<file path="src/rtl/pulse_gen_arbiter_pkg.sv">
// pulse_gen_arbiter_pkg: shared state encoding and requester limits for the pulse generator arbiter
package pulse_gen_arbiter_pkg;
  localparam int MAX_REQ = 8;
  localparam int IDX_W = $clog2(MAX_REQ);
  typedef enum logic [2:0] {IDLE, ISSUE, WAIT_BUSY, WAIT_DONE, RELEASE} state_t;
endpackage

</file>
<file path="src/rtl/pulse_gen_arbiter_if.sv">
// pulse_gen_arbiter_if: requester and generator handshake bundle around the arbiter
interface pulse_gen_arbiter_if #(parameter int NUM_REQ = 2);
  logic [NUM_REQ-1:0] req;
  logic [NUM_REQ-1:0] grant;
  logic [NUM_REQ-1:0] done;
  logic err;
  logic gen_start;
  logic gen_done;
  logic gen_rst;
  modport master(output req, gen_done, input grant, done, err, gen_start, gen_rst);
  modport slave(input req, gen_done, output grant, done, err, gen_start, gen_rst);
endinterface

</file>
<file path="src/rtl/pulse_gen_arbiter_rr_select.sv">
// pulse_gen_arbiter_rr_select: first set request scanning upward from ptr+1 with wrap
module pulse_gen_arbiter_rr_select
  import pulse_gen_arbiter_pkg::*;
#(
  parameter int NUM_REQ = 2
) (
  input  logic [NUM_REQ-1:0] req,
  input  logic [IDX_W-1:0]   ptr,
  output logic [NUM_REQ-1:0] sel,
  output logic [IDX_W-1:0]   idx,
  output logic               any
);
  always_comb begin
    sel = '0;
    idx = '0;
    any = 1'b0;
    for (int i = 1; i <= NUM_REQ; i++) begin
      if (!any && req[(int'(ptr) + i) % NUM_REQ]) begin
        any = 1'b1;
        idx = IDX_W'((int'(ptr) + i) % NUM_REQ);
        sel[(int'(ptr) + i) % NUM_REQ] = 1'b1;
      end
    end
  end
endmodule

</file>
<file path="src/rtl/pulse_gen_arbiter.sv">
// pulse_gen_arbiter: round-robin sharing of one pulse generator with a handshake watchdog
module pulse_gen_arbiter
  import pulse_gen_arbiter_pkg::*;
#(
  parameter int NUM_REQ = 2,
  parameter int TIMEOUT = 1023
) (
  input logic sys_clk,
  input logic rst,
  pulse_gen_arbiter_if.slave bus
);
  localparam int TO_CTR_SIZE = $clog2(TIMEOUT + 1);
  state_t state, state_d;
  logic [NUM_REQ-1:0] grant_q, grant_d, done_q, done_d, sel_oh;
  logic err_q, err_d, start_q, start_d, grst_q, grst_d, sel_any;
  logic [IDX_W-1:0] rr_ptr, rr_d, sel_idx;
  logic [TO_CTR_SIZE-1:0] to_ctr, to_d;
  logic expired;
  pulse_gen_arbiter_rr_select #(.NUM_REQ(NUM_REQ)) u_sel (
    .req(bus.req),
    .ptr(rr_ptr),
    .sel(sel_oh),
    .idx(sel_idx),
    .any(sel_any)
  );
  assign expired = to_ctr == TO_CTR_SIZE'(TIMEOUT);
  always_comb begin
    state_d = state;
    grant_d = grant_q;
    done_d = done_q;
    err_d = err_q;
    start_d = start_q;
    grst_d = grst_q;
    rr_d = rr_ptr;
    to_d = to_ctr;
    case (state)
      IDLE: if (bus.gen_done && sel_any) begin
        grant_d = sel_oh;
        start_d = 1'b1;
        rr_d = sel_idx;
        to_d = '0;
        state_d = ISSUE;
      end
      ISSUE: begin
        start_d = 1'b0;
        state_d = WAIT_BUSY;
      end
      WAIT_BUSY, WAIT_DONE: begin
        if (state == WAIT_BUSY && !bus.gen_done) begin
          to_d = '0;
          state_d = WAIT_DONE;
        end else if (state == WAIT_DONE && bus.gen_done) begin
          done_d = grant_q;
          grant_d = '0;
          state_d = RELEASE;
        end else if (expired) begin
          done_d = grant_q;
          err_d = 1'b1;
          grst_d = 1'b1;
          grant_d = '0;
          state_d = RELEASE;
        end else begin
          to_d = to_ctr + 1'b1;
        end
      end
      RELEASE: begin
        done_d = '0;
        err_d = 1'b0;
        grst_d = 1'b0;
        state_d = IDLE;
      end
      default: state_d = IDLE;
    endcase
  end
  always_ff @(posedge sys_clk) begin
    if (rst) begin
      state <= IDLE;
      grant_q <= '0;
      done_q <= '0;
      err_q <= 1'b0;
      start_q <= 1'b0;
      grst_q <= 1'b0;
      rr_ptr <= IDX_W'(NUM_REQ - 1);
      to_ctr <= '0;
    end else begin
      state <= state_d;
      grant_q <= grant_d;
      done_q <= done_d;
      err_q <= err_d;
      start_q <= start_d;
      grst_q <= grst_d;
      rr_ptr <= rr_d;
      to_ctr <= to_d;
    end
  end
  assign bus.grant = grant_q;
  assign bus.done = done_q;
  assign bus.err = err_q;
  assign bus.gen_start = start_q;
  assign bus.gen_rst = grst_q;
endmodule

</file>
<file path="src/flat_wrapper.sv">
// flat-port wrapper written by rule: the top's interface ports become plain ports
module pulse_gen_arbiter_flat import pulse_gen_arbiter_pkg::*;
#(
  parameter int NUM_REQ = 2,
  parameter int TIMEOUT = 1023
)
  (sys_clk, rst, bus_req, bus_gen_done, bus_grant, bus_done, bus_err, bus_gen_start, bus_gen_rst);
  pulse_gen_arbiter_if #(.NUM_REQ(NUM_REQ)) bus_i ();
  input logic sys_clk;
  input logic rst;
  input wire logic [$bits(bus_i.req)-1:0] bus_req;
  input wire logic [$bits(bus_i.gen_done)-1:0] bus_gen_done;
  output wire logic [$bits(bus_i.grant)-1:0] bus_grant;
  output wire logic [$bits(bus_i.done)-1:0] bus_done;
  output wire logic [$bits(bus_i.err)-1:0] bus_err;
  output wire logic [$bits(bus_i.gen_start)-1:0] bus_gen_start;
  output wire logic [$bits(bus_i.gen_rst)-1:0] bus_gen_rst;
  assign bus_i.req = bus_req;
  assign bus_i.gen_done = bus_gen_done;
  assign bus_grant = bus_i.grant;
  assign bus_done = bus_i.done;
  assign bus_err = bus_i.err;
  assign bus_gen_start = bus_i.gen_start;
  assign bus_gen_rst = bus_i.gen_rst;
  pulse_gen_arbiter #(.NUM_REQ(NUM_REQ), .TIMEOUT(TIMEOUT)) u_core (.sys_clk(sys_clk), .rst(rst), .bus(bus_i));
endmodule
</file>
<file path="config.mk">
export PLATFORM = asap7
export DESIGN_NAME = pulse_gen_arbiter_flat
export DESIGN_NICKNAME = d
export VERILOG_FILES = /design/src/rtl/pulse_gen_arbiter_pkg.sv /design/src/rtl/pulse_gen_arbiter_if.sv /design/src/rtl/pulse_gen_arbiter_rr_select.sv /design/src/rtl/pulse_gen_arbiter.sv /design/src/flat_wrapper.sv
export SDC_FILE = /design/constraint.sdc
export NUM_CORES = 1
export LEC_CHECK = 0
export BUFFER_PORTS_ARGS = -buffer_cell BUFx2_ASAP7_75t_R
export CAP_MARGIN = 10
export CORE_ASPECT_RATIO = 1.4
export CORE_MARGIN = 0.5
export CORE_UTILIZATION = 23
export CORNER = WC
export DETAILED_ROUTE_END_ITERATION = 7
export SYNTH_ARGS = -nofsm -noshare
export SYNTH_HDL_FRONTEND = slang
export SYNTH_SLANG_ARGS = --single-unit
</file>
<file path="constraint.sdc">
# times in ps, capacitances in fF
create_clock -name sys_clk -period 560 [get_ports sys_clk]
set_input_delay 28 -clock sys_clk [delete_from_list [all_inputs] [get_ports sys_clk]]
set_output_delay 28 -clock sys_clk [all_outputs]
set_load 10 [all_outputs]
</file>
==> Flow_metrics.wiki, run 1 <==
{| class="wikitable"
! Metric !! Value
|-
| Async set-or-reset flop fraction in the synthesized netlist || 0
|-
| Fmax || about 2200 MHz
|-
| Total count of hold-check failures in the final report || 0
|-
| Highest fanout seen on the critical path || 15
|-
| Count of TritonRoute iterations in the first routing pass || 3
|-
| Max-slew violations || 0
|-
| Power Density || 3270 nW/um^2
|-
| Share of Yosys cell area claimed by the top area cell type || 0.3390
|-
| ANT cells || 0
|-
| Final worst path period share || 0.7991
|-
| Total routed wirelength || 280 um
|-
| Floorplan row count || 37
|-
| Number of gates on the worst path with buffers counted || 5
|-
| Setup repair after global routing missed its margin || false
|-
| CTS tree || built
|-
| Cell occurring most often along the worst timing path || AO21x1
|-
| Per-instance average area after synthesis || 0.1162 um^2
|-
| Crit. Startpoint || u_core.state[0]$_SDFFE_PP0P_
|-
| Number of synthesized register bits || 20
|-
| Reg-to-Reg End || u_core.to_ctr[4]$_SDFFE_PP0P_
|-
| Worst reg2reg path depth || 5
|-
| Antenna-violating nets left || 0
|-
| Estimated wirelength of the detail-placed design || 211 um
|-
| Data required, critical path || 608 ps
|-
| Leakage Power || 211.5 nW
|-
| Result of the run || finished, final reports clean
|-
| GRT Total Usage || 0.04111
|-
| Die Ht || 11.23 um
|-
| Buffer levels on the longest clock path || 2
|-
| Clock input transition at the sequential cells of the worst setup and hold paths || 53 ps
|-
| Initial core utilization || 0.2380
|-
| Gate Count Post-Synth || 148
|-
| Crit path launch type || flop
|-
| Buffers & Inverters on Critical Path || 1
|-
| Die Outline Area || 93.34 um^2
|-
| Weighted congestion at the end of routability-driven global placement || about 0.5
|-
| Total number of H-tree levels || 1
|-
| Post-synthesis cell area || 17.20 um^2
|-
| Max-slew headroom at the worst pin || 0.5923
|-
| Post-cts repair resize count || 0
|-
| Largest cells by area after synthesis || DFFHQNx1, INVx1, AO21x1
|-
| Filler Cell Count || between 300 and 400
|-
| Area leader, netlist || DFFHQNx1
|-
| Final #Nets || around 160
|-
| Hold Path Stages || 2
|-
| Skew final || 6.263 ps
|-
| Share of layout cells above drive strength 1 || 0.2297
|-
| Signal arrival time at the worst endpoint || ~500 ps
|-
| Total number of clock tree sinks || 20
|-
| Clock period minus final worst setup slack || 447.5 ps
|-
| Synth Flop Type || DFFHQNx1
|-
| Routed len/inst || 1.261 um
|-
| Critical path start-end classification || reg2reg
|-
| YS warnings || 1
|-
| Most used standard cells in the synthesized netlist || INVx1, DFFHQNx1, AO21x1
|-
| Netlist cell types || 25
|-
| Later-pin clock latency in the skew report || 69 ps
|-
| PortBufs || 11
|-
| Measured slew at the worst slew-check pin || 130.5 ps
|-
| Crit Reg-Reg Startpoint || u_core.state[0]$_SDFFE_PP0P_
|-
| Total setup buffers inserted after CTS || 0
|-
| Clock tree root buffer cell || BUFx2
|-
| Number of top-level pins || 12
|-
| Top delay family on crit path || compound AO/OA/AOI/OAI gates
|-
| Total grt overflow || 0
|-
| Pin count of the biggest net entering global routing || 18
|-
| Die width || between 8 and 9 um
|-
| Maximum single-stage delay on the critical path || 128 ps
|-
| Worst setup EP type || flop
|-
| Final setup violation count || 0
|-
| Number of vias per cell after detailed routing || 5.342
|-
| Startpoint of the worst hold path || rst
|-
| Crit-path slowest cell || DFFHQNx1
|-
| DRC violations left || 0
|-
| Worst hold-check path type || in2reg
|-
| VDD IR max || 536.1 uV
|-
| Synthesized netlist net count || 153
|-
| Wire length of the first global-routing pass || 474 um
|-
| Most repeated cell in the gate-level netlist after synthesis || INVx1
|-
| Num CTS Buffers || 3
|-
| Register-to-register setup slack || 113 ps
|-
| Maximum Capacitance Violations || 0
|-
| Area of the core region || a little over 70 um^2
|-
| DRT iter0 DRCs || 19
|-
| Proportion of synthesized chip area in sequential cells || 0.3390
|-
| Final instance count without filler cells || 222
|-
| Routed vias || 1186
|-
| Number of buffers inserted by hold repair at cts || 0
|-
| Number of cells in the design after placement || 219
|-
| Final setup TNS || 0 ps
|-
| Series of cell instances along the critical path || INVx2 -> OA211x2 -> AO21x1 -> AO21x1 -> AND3x1
|-
| Growth of design area from synthesis to finish || 11.27%
|-
| Vias in the first global route || 1140
|-
| End point of the most critical hold path || u_core.to_ctr[9]$_SDFFE_PP0P_
|}
-- placed cells by master (no fill, tap or decap), drive strengths merged, types with 2 or more instances in the layout --
master	count
INV	25
DFFHQN	20
BUF	14
AO21	11
AND3	9
OR3	8
NOR2	8
OA21	8
OAI21	7
NAND2	5
AOI21	5
OA211	4
OR4	4
AO32	4
AO221	3
AND2	3
AND4	3
OR5	2
OR2	2
-- worst max-delay path by stage --
stage / end / slack, ps
after floorplan: u_core.to_ctr[7]$_SDFFE_PP0P_ / 158
after global placement: u_core.to_ctr[4]$_SDFFE_PP0P_ / 129
after detailed placement: u_core.to_ctr[4]$_SDFFE_PP0P_ / 121
after CTS: u_core.to_ctr[4]$_SDFFE_PP0P_ / 114
after global routing: u_core.to_ctr[4]$_SDFFE_PP0P_ / 96
final: u_core.to_ctr[4]$_SDFFE_PP0P_ / 113
-- stage by stage --
stage	instance area, um^2	util	power, mW	setup slack [ps]	hold WS (ps)
2_1_floorplan	17.20	-	0.04885	157.8	64.43
3_3_place_gp	18.92	0.2618	0.04973	129.1	95.56
3_5_place_dp	18.92	0.2618	0.04974	121.1	95.45
4_1_cts	19.14	0.2648	0.06289	114.3	11.43
5_1_grt	19.14	0.2648	0.06481	95.96	9.859
6_report	19.14	0.2648	0.06260	112.5	11.44
-- cell families after synthesis --
logic type / after synthesis / share of synthesized area
AND/OR/NAND/NOR: 45 / 0.2424
AO/OA/AOI/OAI: 43 / 0.2720
buffers and inverters: 39 / 0.1373
flip-flops: 20 / 0.3390
XOR/XNOR: 1 / 0.009322
-- flip-flops by register name (all words and copies together) (netlist names) --
name / flops
u_core.state: 3
u_core.bus.done: 2
u_core.bus.grant: 2
u_core.bus.gen_start: 1
u_core.bus.gen_rst: 1
u_core.to_ctr: 10
u_core.rr_ptr: 1
-- power by group --
group | switching, mW | internal (mW)
clock | 0.0100 | 0.00435
combinational | 0.00738 | 0.00505
sequential | 0.00118 | 0.0344
-- final cells by class --
| class | instances | area (um^2) | share of cell area |
|---|---|---|---|
| Clock buffer | 3 | 0.2187 | 0.01142 |
| Inverter | 25 | 1.123 | 0.05864 |
| Multi-Input combinational cell | 89 | 9.010 | 0.4707 |
| Sequential cell | 20 | 5.832 | 0.3046 |
| Tap cell | 74 | 2.158 | 0.1127 |
| Timing Repair Buffer | 11 | 0.8019 | 0.04189 |
-- routing by layer --
| metal | vias to the layer above | GRT usage | routed length, um |
|---|---|---|---|
| M1 | 505 | - | - |
| M2 | 627 | 0.07854 | 106 |
| M3 | 45 | 0.08955 | 150 |
| M4 | 9 | 0.009025 | 12 |
| M5 | 0 | 0.02219 | 9 |
| M6 | 0 | 0 | 0 |
| M7 | - | 0 | 0 |
(Power assumes the default switching activity.)
==> inputs of run 2 (changes only) <==
--- a/config.mk
+++ b/config.mk
@@ -5,6 +5,7 @@
 export SDC_FILE = /design/constraint.sdc
 export NUM_CORES = 1
 export LEC_CHECK = 0
+export ABC_AREA = 1
 export BUFFER_PORTS_ARGS = -buffer_cell BUFx2_ASAP7_75t_R
 export CAP_MARGIN = 10
 export CORE_ASPECT_RATIO = 1.4
==> constraint.sdc (replaced) <==
# times in ps, capacitances in fF
create_clock -name sys_clk -period 460 [get_ports sys_clk]
set_input_delay 23 -clock sys_clk [delete_from_list [all_inputs] [get_ports sys_clk]]
set_output_delay 23 -clock sys_clk [all_outputs]
set_load 10 [all_outputs]
==> run 2 against run 1 <==
Effect of this change: clock skew decreased by 2.6 ps; critical path type unchanged; count of clock-buffer cells in the layout rose by 1; sequential cell count is the same; maximum frequency is 5.8% higher; first-iteration DRC count down 16%; critical path depth grew 3; synthesized cell count grew 8.8%; largest power group is now combinational logic; global-route usage down 0.11 points.
==> Flow_metrics.wiki, run 2 <==
{| class="wikitable"
! Metric !! Value
|-
| Routed vias || 1223
|-
| Skew final || 3.701 ps
|-
| Wire length of the first global-routing pass || roughly 540 um
|-
| GRT Total Usage || 0.04002
|-
| Top library cells by usage in the layout, fill and taps aside || AOI21x1, INVx1, NOR2x1, DFFHQNx1, NAND2x1
|-
| Num CTS Buffers || 3
|-
| ANT cells || 0
|-
| Area taken by multi-input logic gates || 12.16 um^2
|-
| Antenna-violating nets left || 0
|-
| Leakage Power || 258.0 nW
|-
| Post-cts repair resize count || 0
|-
| CTS tree || built
|-
| Power Density || 7771 nW/um^2
|-
| Final setup TNS || 0 ps
|-
| Total setup buffers inserted after CTS || 0
|-
| Register-to-register setup slack || between 30 and 40 ps
|-
| Per-instance average area after synthesis || between 0.1 and 0.15 um^2
|-
| Clock period minus final worst setup slack || about 420 ps
|-
| Most repeated cell in the gate-level netlist after synthesis || AOI21x1
|-
| Largest cells by area after synthesis || DFFHQNx1, AOI21x1, NOR2x1
|-
| Share of Yosys cell area claimed by the top area cell type || 0.2965
|-
| Commonest non-fill, non-tap cell in the layout || AOI21x1
|-
| Netlist cell types || 22
|-
| Total number of clock tree sinks || 20
|-
| Fmax || roughly 2400 MHz
|-
| Estimated wirelength of the detail-placed design || ~250 um
|-
| Final instance count without filler cells || between 200 and 300
|-
| Post-synthesis cell area || between 15 and 20 um^2
|-
| Signal arrival time at the worst endpoint || 475 ps
|-
| Synthesized netlist net count || 166
|-
| Max-slew headroom at the worst pin || 0.5490
|-
| Final worst path period share || 0.9194
|-
| DRC violations left || 0
|-
| Total count of hold-check failures in the final report || 0
|-
| Pin count of the biggest net entering global routing || 16
|-
| Worst hold-check path type || in2reg
|-
| Reg-to-Reg End || u_core.to_ctr[6]$_SDFFE_PP0P_
|-
| Number of top-level pins || 12
|-
| Count of TritonRoute iterations in the first routing pass || 2
|-
| Floorplan row count || 40
|-
| Final #Nets || 184
|-
| Number of vias per cell after detailed routing || 4.740
|-
| Setup repair after global routing missed its margin || false
|-
| Gate Count Post-Synth || 161
|-
| DR WL M3 || between 150 and 200 um
|-
| Total number of H-tree levels || 1
|-
| Proportion of synthesized chip area in sequential cells || 0.2965
|-
| Result of the run || finished, final reports clean
|-
| Startpoint of the worst hold path || rst
|-
| Final setup violation count || 0
|-
| Crit. Startpoint || u_core.to_ctr[3]$_SDFFE_PP0P_
|-
| Measured slew at the worst slew-check pin || about 140 ps
|-
| Share of layout cells above drive strength 1 || 0.2809
|-
| Critical Path End || u_core.to_ctr[6]$_SDFFE_PP0P_
|-
| Weighted congestion at the end of routability-driven global placement || ~0.49
|-
| Total grt overflow || 0
|-
| Async set-or-reset flop fraction in the synthesized netlist || 0
|-
| Die width || 8.815 um
|-
| Number of cells in the design after placement || between 200 and 300
|-
| Maximum Capacitance Violations || 0
|-
| Wire length on M2 || 113 um
|-
| Max-slew violations || 0
|-
| Number of buffers inserted by hold repair at cts || 0
|-
| Most flops, register || u_core.to_ctr
|-
| Synth Flop Type || DFFHQNx1
|-
| Hold Path Stages || 3
|-
| Total length of routed M4 wires || 7 um
|-
| PortBufs || 11
|-
| Data required, critical path || 512 ps
|-
| Die Ht || 11.94 um
|-
| Later-pin clock latency in the skew report || 75 ps
|-
| Routed len/inst || 1.151 um
|-
| Area used by sequential logic in the layout || 5.832 um^2
|-
| Clock input transition at the sequential cells of the worst setup and hold paths || 35 ps
|-
| Filler Cell Count || 400
|-
| Area of the core region || ~83 um^2
|-
| Initial core utilization || 0.2358
|-
| DRT iter0 DRCs || 16
|-
| Total routed wirelength || 297 um
|-
| Clock tree root buffer cell || BUFx4
|-
| Highest fanout seen on the critical path || 6
|-
| Die Outline Area || 105.3 um^2
|-
| Number of synthesized register bits || 20
|-
| Growth of design area from synthesis to finish || 18.61%
|-
| Worst setup EP type || flop
|-
| Most used standard cells in the synthesized netlist || AOI21x1, DFFHQNx1, INVx1, NOR2x1, NAND2x1
|-
| Buffer levels on the longest clock path || 2
|-
| Vias in the first global route || 1280
|-
| YS warnings || 1
|-
| Flip-flop count of the largest register after layout || 10
|-
| Worst reg2reg path depth || 8
|-
| Critical path start-end classification || reg2reg
|-
| Crit path launch type || flop
|-
| Crit Reg-Reg Startpoint || u_core.to_ctr[3]$_SDFFE_PP0P_
|-
| Area leader, netlist || DFFHQNx1
|-
| VDD IR max || 1159 uV
|-
| Largest regs || u_core.to_ctr x10, u_core.state x3
|}
-- run 2: changes by cell type after synthesis, moves of 4 or more --
| cell | previous run | this run |
|---|---|---|
| OA211x2 | 4 | 0 |
| NAND2x2 | 0 | 4 |
| NOR2x2 | 0 | 7 |
| AOI21x1 | 5 | 21 |
| NAND3x1 | 0 | 8 |
| NAND2x1 | 5 | 17 |
| AND3x1 | 9 | 4 |
| AO32x1 | 4 | 0 |
| OR4x1 | 4 | 0 |
| NOR2x1 | 8 | 20 |
| BUFx3 | 5 | 0 |
| OR3x1 | 8 | 0 |
| BUFx2 | 7 | 2 |
-- run 2: how the worst min path moves through the flow --
stage                                              to  slack [ps]
floorplan            u_core.bus.grant[1]$_SDFFE_PP0P_          45
global placement    u_core.bus.gen_start$_SDFFE_PP0P_          93
detailed placement  u_core.bus.gen_start$_SDFFE_PP0P_          94
CTS                      u_core.state[2]$_SDFFE_PP0P_          12
global route             u_core.state[2]$_SDFFE_PP0P_          13
finish                   u_core.state[2]$_SDFFE_PP0P_           8
-- run 2: final cells by class --
cell class	instances	area share
Timing Repair Buffer	16	0.05000
Clock buffer	4	0.01813
Inverter	26	0.06063
Sequential cell	20	0.2500
Tap cell	80	0.1000
Multi-Input combinational cell	112	0.5212
-- run 2: metal layers --
layer,share of wire,GRT usage,up-vias
M7,0,0,-
M6,0,0,0
M5,0.040,0.02053,0
M4,0.024,0.008264,12
M3,0.55,0.08824,27
M2,0.38,0.07690,639
M1,-,-,545
-- run 2: cells by family (layout without fill, tap and decap cells) --
family                 after synthesis  count (layout)  synth area share
flip-flops                          20              20            0.2965
AO/OA/AOI/OAI                       44              44            0.2417
AND/OR/NAND/NOR                     65              65            0.3521
buffers and inverters               29              46           0.08525
XOR/XNOR                             3               3           0.02446
-- run 2: per-stage QoR --
step	hold WS (ps)	instance area [um^2]	setup WS (ps)	utilization	power [mW]
2_1_floorplan	44.67	19.67	40.24	-	0.1445
3_3_place_gp	93.11	22.91	45.23	0.2747	0.1589
3_5_place_dp	93.80	22.91	40.36	0.2747	0.1592
4_1_cts	11.67	23.33	33.85	0.2797	0.1834
5_1_grt	13.17	23.33	18.72	0.2797	0.1879
6_report	8.111	23.33	37.08	0.2797	0.1813
-- run 2: critical path, cell delays in order (launching register included) --
cell	delay (ps)
DFFHQNx1	104
NOR2x1	45
NAND2x2	32
NOR2x2	36
NAND2x1	22
OAI21x1	64
BUFx2	60
NAND2x1	18
AOI21x1	17
-- run 2: power by group --
group / internal (mW) / switching, mW
clock: 0.0123 / 0.0128
combinational: 0.0307 / 0.0659
sequential: 0.0528 / 0.00649
total: 0.0958 / 0.0852
==> inputs of run 3 (changes only) <==
--- a/config.mk
+++ b/config.mk
@@ -15,4 +15,6 @@
 export DETAILED_ROUTE_END_ITERATION = 7
 export SYNTH_ARGS = -nofsm -noshare
 export SYNTH_HDL_FRONTEND = slang
+export SYNTH_HIERARCHICAL = 1
+export SYNTH_MINIMUM_KEEP_SIZE = 0
 export SYNTH_SLANG_ARGS = --single-unit
==> run 3 against run 2 <==
Effect of this change: the run now ends with negative hold slack unresolved; clock power is 2% higher; sequential share of layout area rose by 0.11 points; sequential cell count is the same; clock skew increased by 1.0 ps; combinational power fell by 2%; critical path depth grew 1; die area is the same; maximum frequency is 2.4% higher; global-route usage about the same; hold slack lost 8.4 ps; setup slack improved by 9.7 ps; highest routed layer unchanged.
==> Flow_metrics.wiki, run 3 <==
{| class="wikitable"
! Metric !! Value
|-
| VDD IR max || about 1400 uV
|-
| Post-synthesis cell area || approximately 20 um^2
|-
| Maximum single-stage delay on the critical path || 106 ps
|-
| Signal arrival time at the worst endpoint || 470 ps
|-
| Wire length on M2 || 121 um
|-
| Worst reg2reg path depth || 9
|-
| YS warnings || 34
|-
| Startpoint of the worst hold path || rst
|-
| End-of-flow core utilization || 0.2785
|-
| Final setup TNS || 0 ps
|-
| Data required, critical path || 516 ps
|-
| Skew final || 4.717 ps
|-
| Area taken by multi-input logic gates || 12.12 um^2
|-
| Number of buffers inserted by hold repair at cts || 0
|-
| DRT iter0 DRCs || 31
|-
| Crit path launch type || flop
|-
| Measured slew at the worst slew-check pin || 154.5 ps
|-
| Max-slew headroom at the worst pin || 0.5173
|-
| Highest fanout seen on the critical path || 9
|-
| CTS tree || built
|-
| Vias in the first global route || approximately 1200
|-
| Setup repair after global routing missed its margin || false
|-
| Final setup violation count || 0
|-
| Crit Reg-Reg Startpoint || u_core/to_ctr[1]$_SDFFE_PP0P_
|-
| GRT Total Usage || 0.03954
|-
| Register-to-register setup slack || 47 ps
|-
| Total number of H-tree levels || 1
|-
| Buffer levels on the longest clock path || 2
|-
| Die Ht || around 12 um
|-
| Total number of clock tree sinks || 20
|-
| Hold Path Stages || 2
|-
| Power Density || 7689 nW/um^2
|-
| Final worst path period share || 0.8983
|-
| Total length of routed M4 wires || about 12 um
|-
| Total routed wirelength || 299 um
|-
| Top library cells by usage in the layout, fill and taps aside || INVx1, NAND2x1, AOI21x1
|-
| Series of cell instances along the critical path || NOR2x2 -> NAND2x2 -> NOR2x2 -> NAND2x2 -> INVx3 -> AOI21x1 -> BUFx5 -> AOI21x1 -> NOR2x2
|-
| Critical path start-end classification || reg2reg
|-
| Commonest non-fill, non-tap cell in the layout || INVx1
|-
| Routed len/inst || approximately 1.1 um
|-
| Worst setup EP type || flop
|-
| Cell occurring most often along the worst timing path || NOR2x2
|-
| Reg-to-Reg End || u_core/to_ctr[7]$_SDFFE_PP0P_
|-
| Routed vias || 1227
|-
| PortBufs || 11
|-
| DR WL M3 || approximately 160 um
|-
| Total setup buffers inserted after CTS || 0
|-
| Num CTS Buffers || 3
|-
| Area of the core region || 83.40 um^2
|-
| Total grt overflow || 0
|-
| Most flops, register || u_core/to_ctr
|-
| Weighted congestion at the end of routability-driven global placement || 0.5160
|-
| Final worst hold slack || -0.2480 ps
|-
| Initial core utilization || 0.2358
|-
| Top delay family on crit path || simple AND/OR/NAND/NOR gates
|-
| Number of top-level pins || 12
|-
| DRC violations left || 0
|-
| Buffers & Inverters on Critical Path || 2
|-
| Flip-flop count of the largest register after layout || 10
|-
| Leakage Power || 253.0 nW
|-
| Clock tree root buffer cell || BUFx4
|-
| Failing checks || negative hold slack
|-
| Wire length of the first global-routing pass || 524 um
|-
| Filler Cell Count || between 300 and 400
|-
| Maximum Capacitance Violations || 0
|-
| Post-cts repair resize count || 0
|-
| Number of vias per cell after detailed routing || 4.683
|-
| Floorplan row count || 40
|-
| Later-pin clock latency in the skew report || 75 ps
|-
| Die Outline Area || approximately 110 um^2
|-
| Gate Count Post-Synth || 168
|-
| Growth of design area from synthesis to finish || 18.09%
|-
| Worst hold-check path type || in2reg
|-
| Area used by sequential logic in the layout || 5.832 um^2
|-
| Clock period minus final worst setup slack || 413.2 ps
|-
| Largest regs || u_core/to_ctr x10, u_core/state x3
|-
| Clock input transition at the sequential cells of the worst setup and hold paths || 37 ps
|-
| Crit-path slowest cell || DFFHQNx1
|-
| End point of the most critical hold path || u_core/bus.grant[1]$_SDFFE_PP0P_
|-
| Final #Nets || 188
|-
| Pin count of the biggest net entering global routing || 14
|-
| Share of layout cells above drive strength 1 || 0.2582
|-
| Antenna-violating nets left || 0
|-
| Die width || ~8.8 um
|-
| Count of TritonRoute iterations in the first routing pass || 2
|-
| ANT cells || 0
|-
| Max-slew violations || 0
|-
| Total count of hold-check failures in the final report || 1
|-
| Estimated wirelength of the detail-placed design || 240.3 um
|-
| Per-instance average area after synthesis || 0.1171 um^2
|-
| Fmax || 2420 MHz
|-
| Result of the run || finished, violations left
|}
==> run 3: layout make-up <==
cell class / instances / area share
Clock buffer: 4 / 0.01820
Inverter: 31 / 0.06277
Multi-Input combinational cell: 113 / 0.5217
Sequential cell: 20 / 0.2511
Tap cell: 80 / 0.1004
Timing Repair Buffer: 14 / 0.04583
==> run 3: per-stage QoR <==
stage	instances	total power, mW	setup WS, ps	hold WS, ps	instance area (um^2)
6_report	262	0.1786	46.80	-0.2480	23.23
5_1_grt	262	0.1856	24.73	2.509	23.23
4_1_cts	262	0.1800	42.53	2.015	23.23
3_5_place_dp	258	0.1556	44.42	78.76	22.80
3_3_place_gp	258	0.1555	44.04	78.01	22.80
2_1_floorplan	167	0.1414	52.85	36.22	19.62
==> run 3: where the power goes <==
part	internal, mW	switching (mW)	leakage, nW	total [mW]
Clock	0.0123	0.0133	6.84	0.0256
Combinational	0.0291	0.0658	194	0.0952
Sequential	0.0526	0.00517	52.5	0.0578
==> run 3: how the worst max path moves through the flow <==
| stage | end | startpoint | depth (start not counted) | slack (ps) |
|---|---|---|---|---|
| CTS | u_core/to_ctr[7]$_SDFFE_PP0P_ | u_core/to_ctr[1]$_SDFFE_PP0P_ | 9 | 43 |
| detailed placement | u_core/to_ctr[7]$_SDFFE_PP0P_ | u_core/to_ctr[1]$_SDFFE_PP0P_ | 9 | 44 |
| global route | u_core/to_ctr[7]$_SDFFE_PP0P_ | u_core/to_ctr[1]$_SDFFE_PP0P_ | 9 | 25 |
| floorplan | u_core/to_ctr[7]$_SDFFE_PP0P_ | u_core/to_ctr[1]$_SDFFE_PP0P_ | 8 | 53 |
| finish | u_core/to_ctr[7]$_SDFFE_PP0P_ | u_core/to_ctr[1]$_SDFFE_PP0P_ | 9 | 47 |
| global placement | u_core/to_ctr[7]$_SDFFE_PP0P_ | u_core/to_ctr[1]$_SDFFE_PP0P_ | 9 | 44 |
==> run 3: routing by layer <==
layer / share of wire / vias to the layer above / GRT usage
M5: 0.013 / 0 / 0.01150
M6: 0 / 0 / 0
M1: - / 550 / -
M4: 0.040 / 4 / 0.01181
M2: 0.40 / 649 / 0.08085
M3: 0.54 / 24 / 0.08673
M7: 0 / - / 0
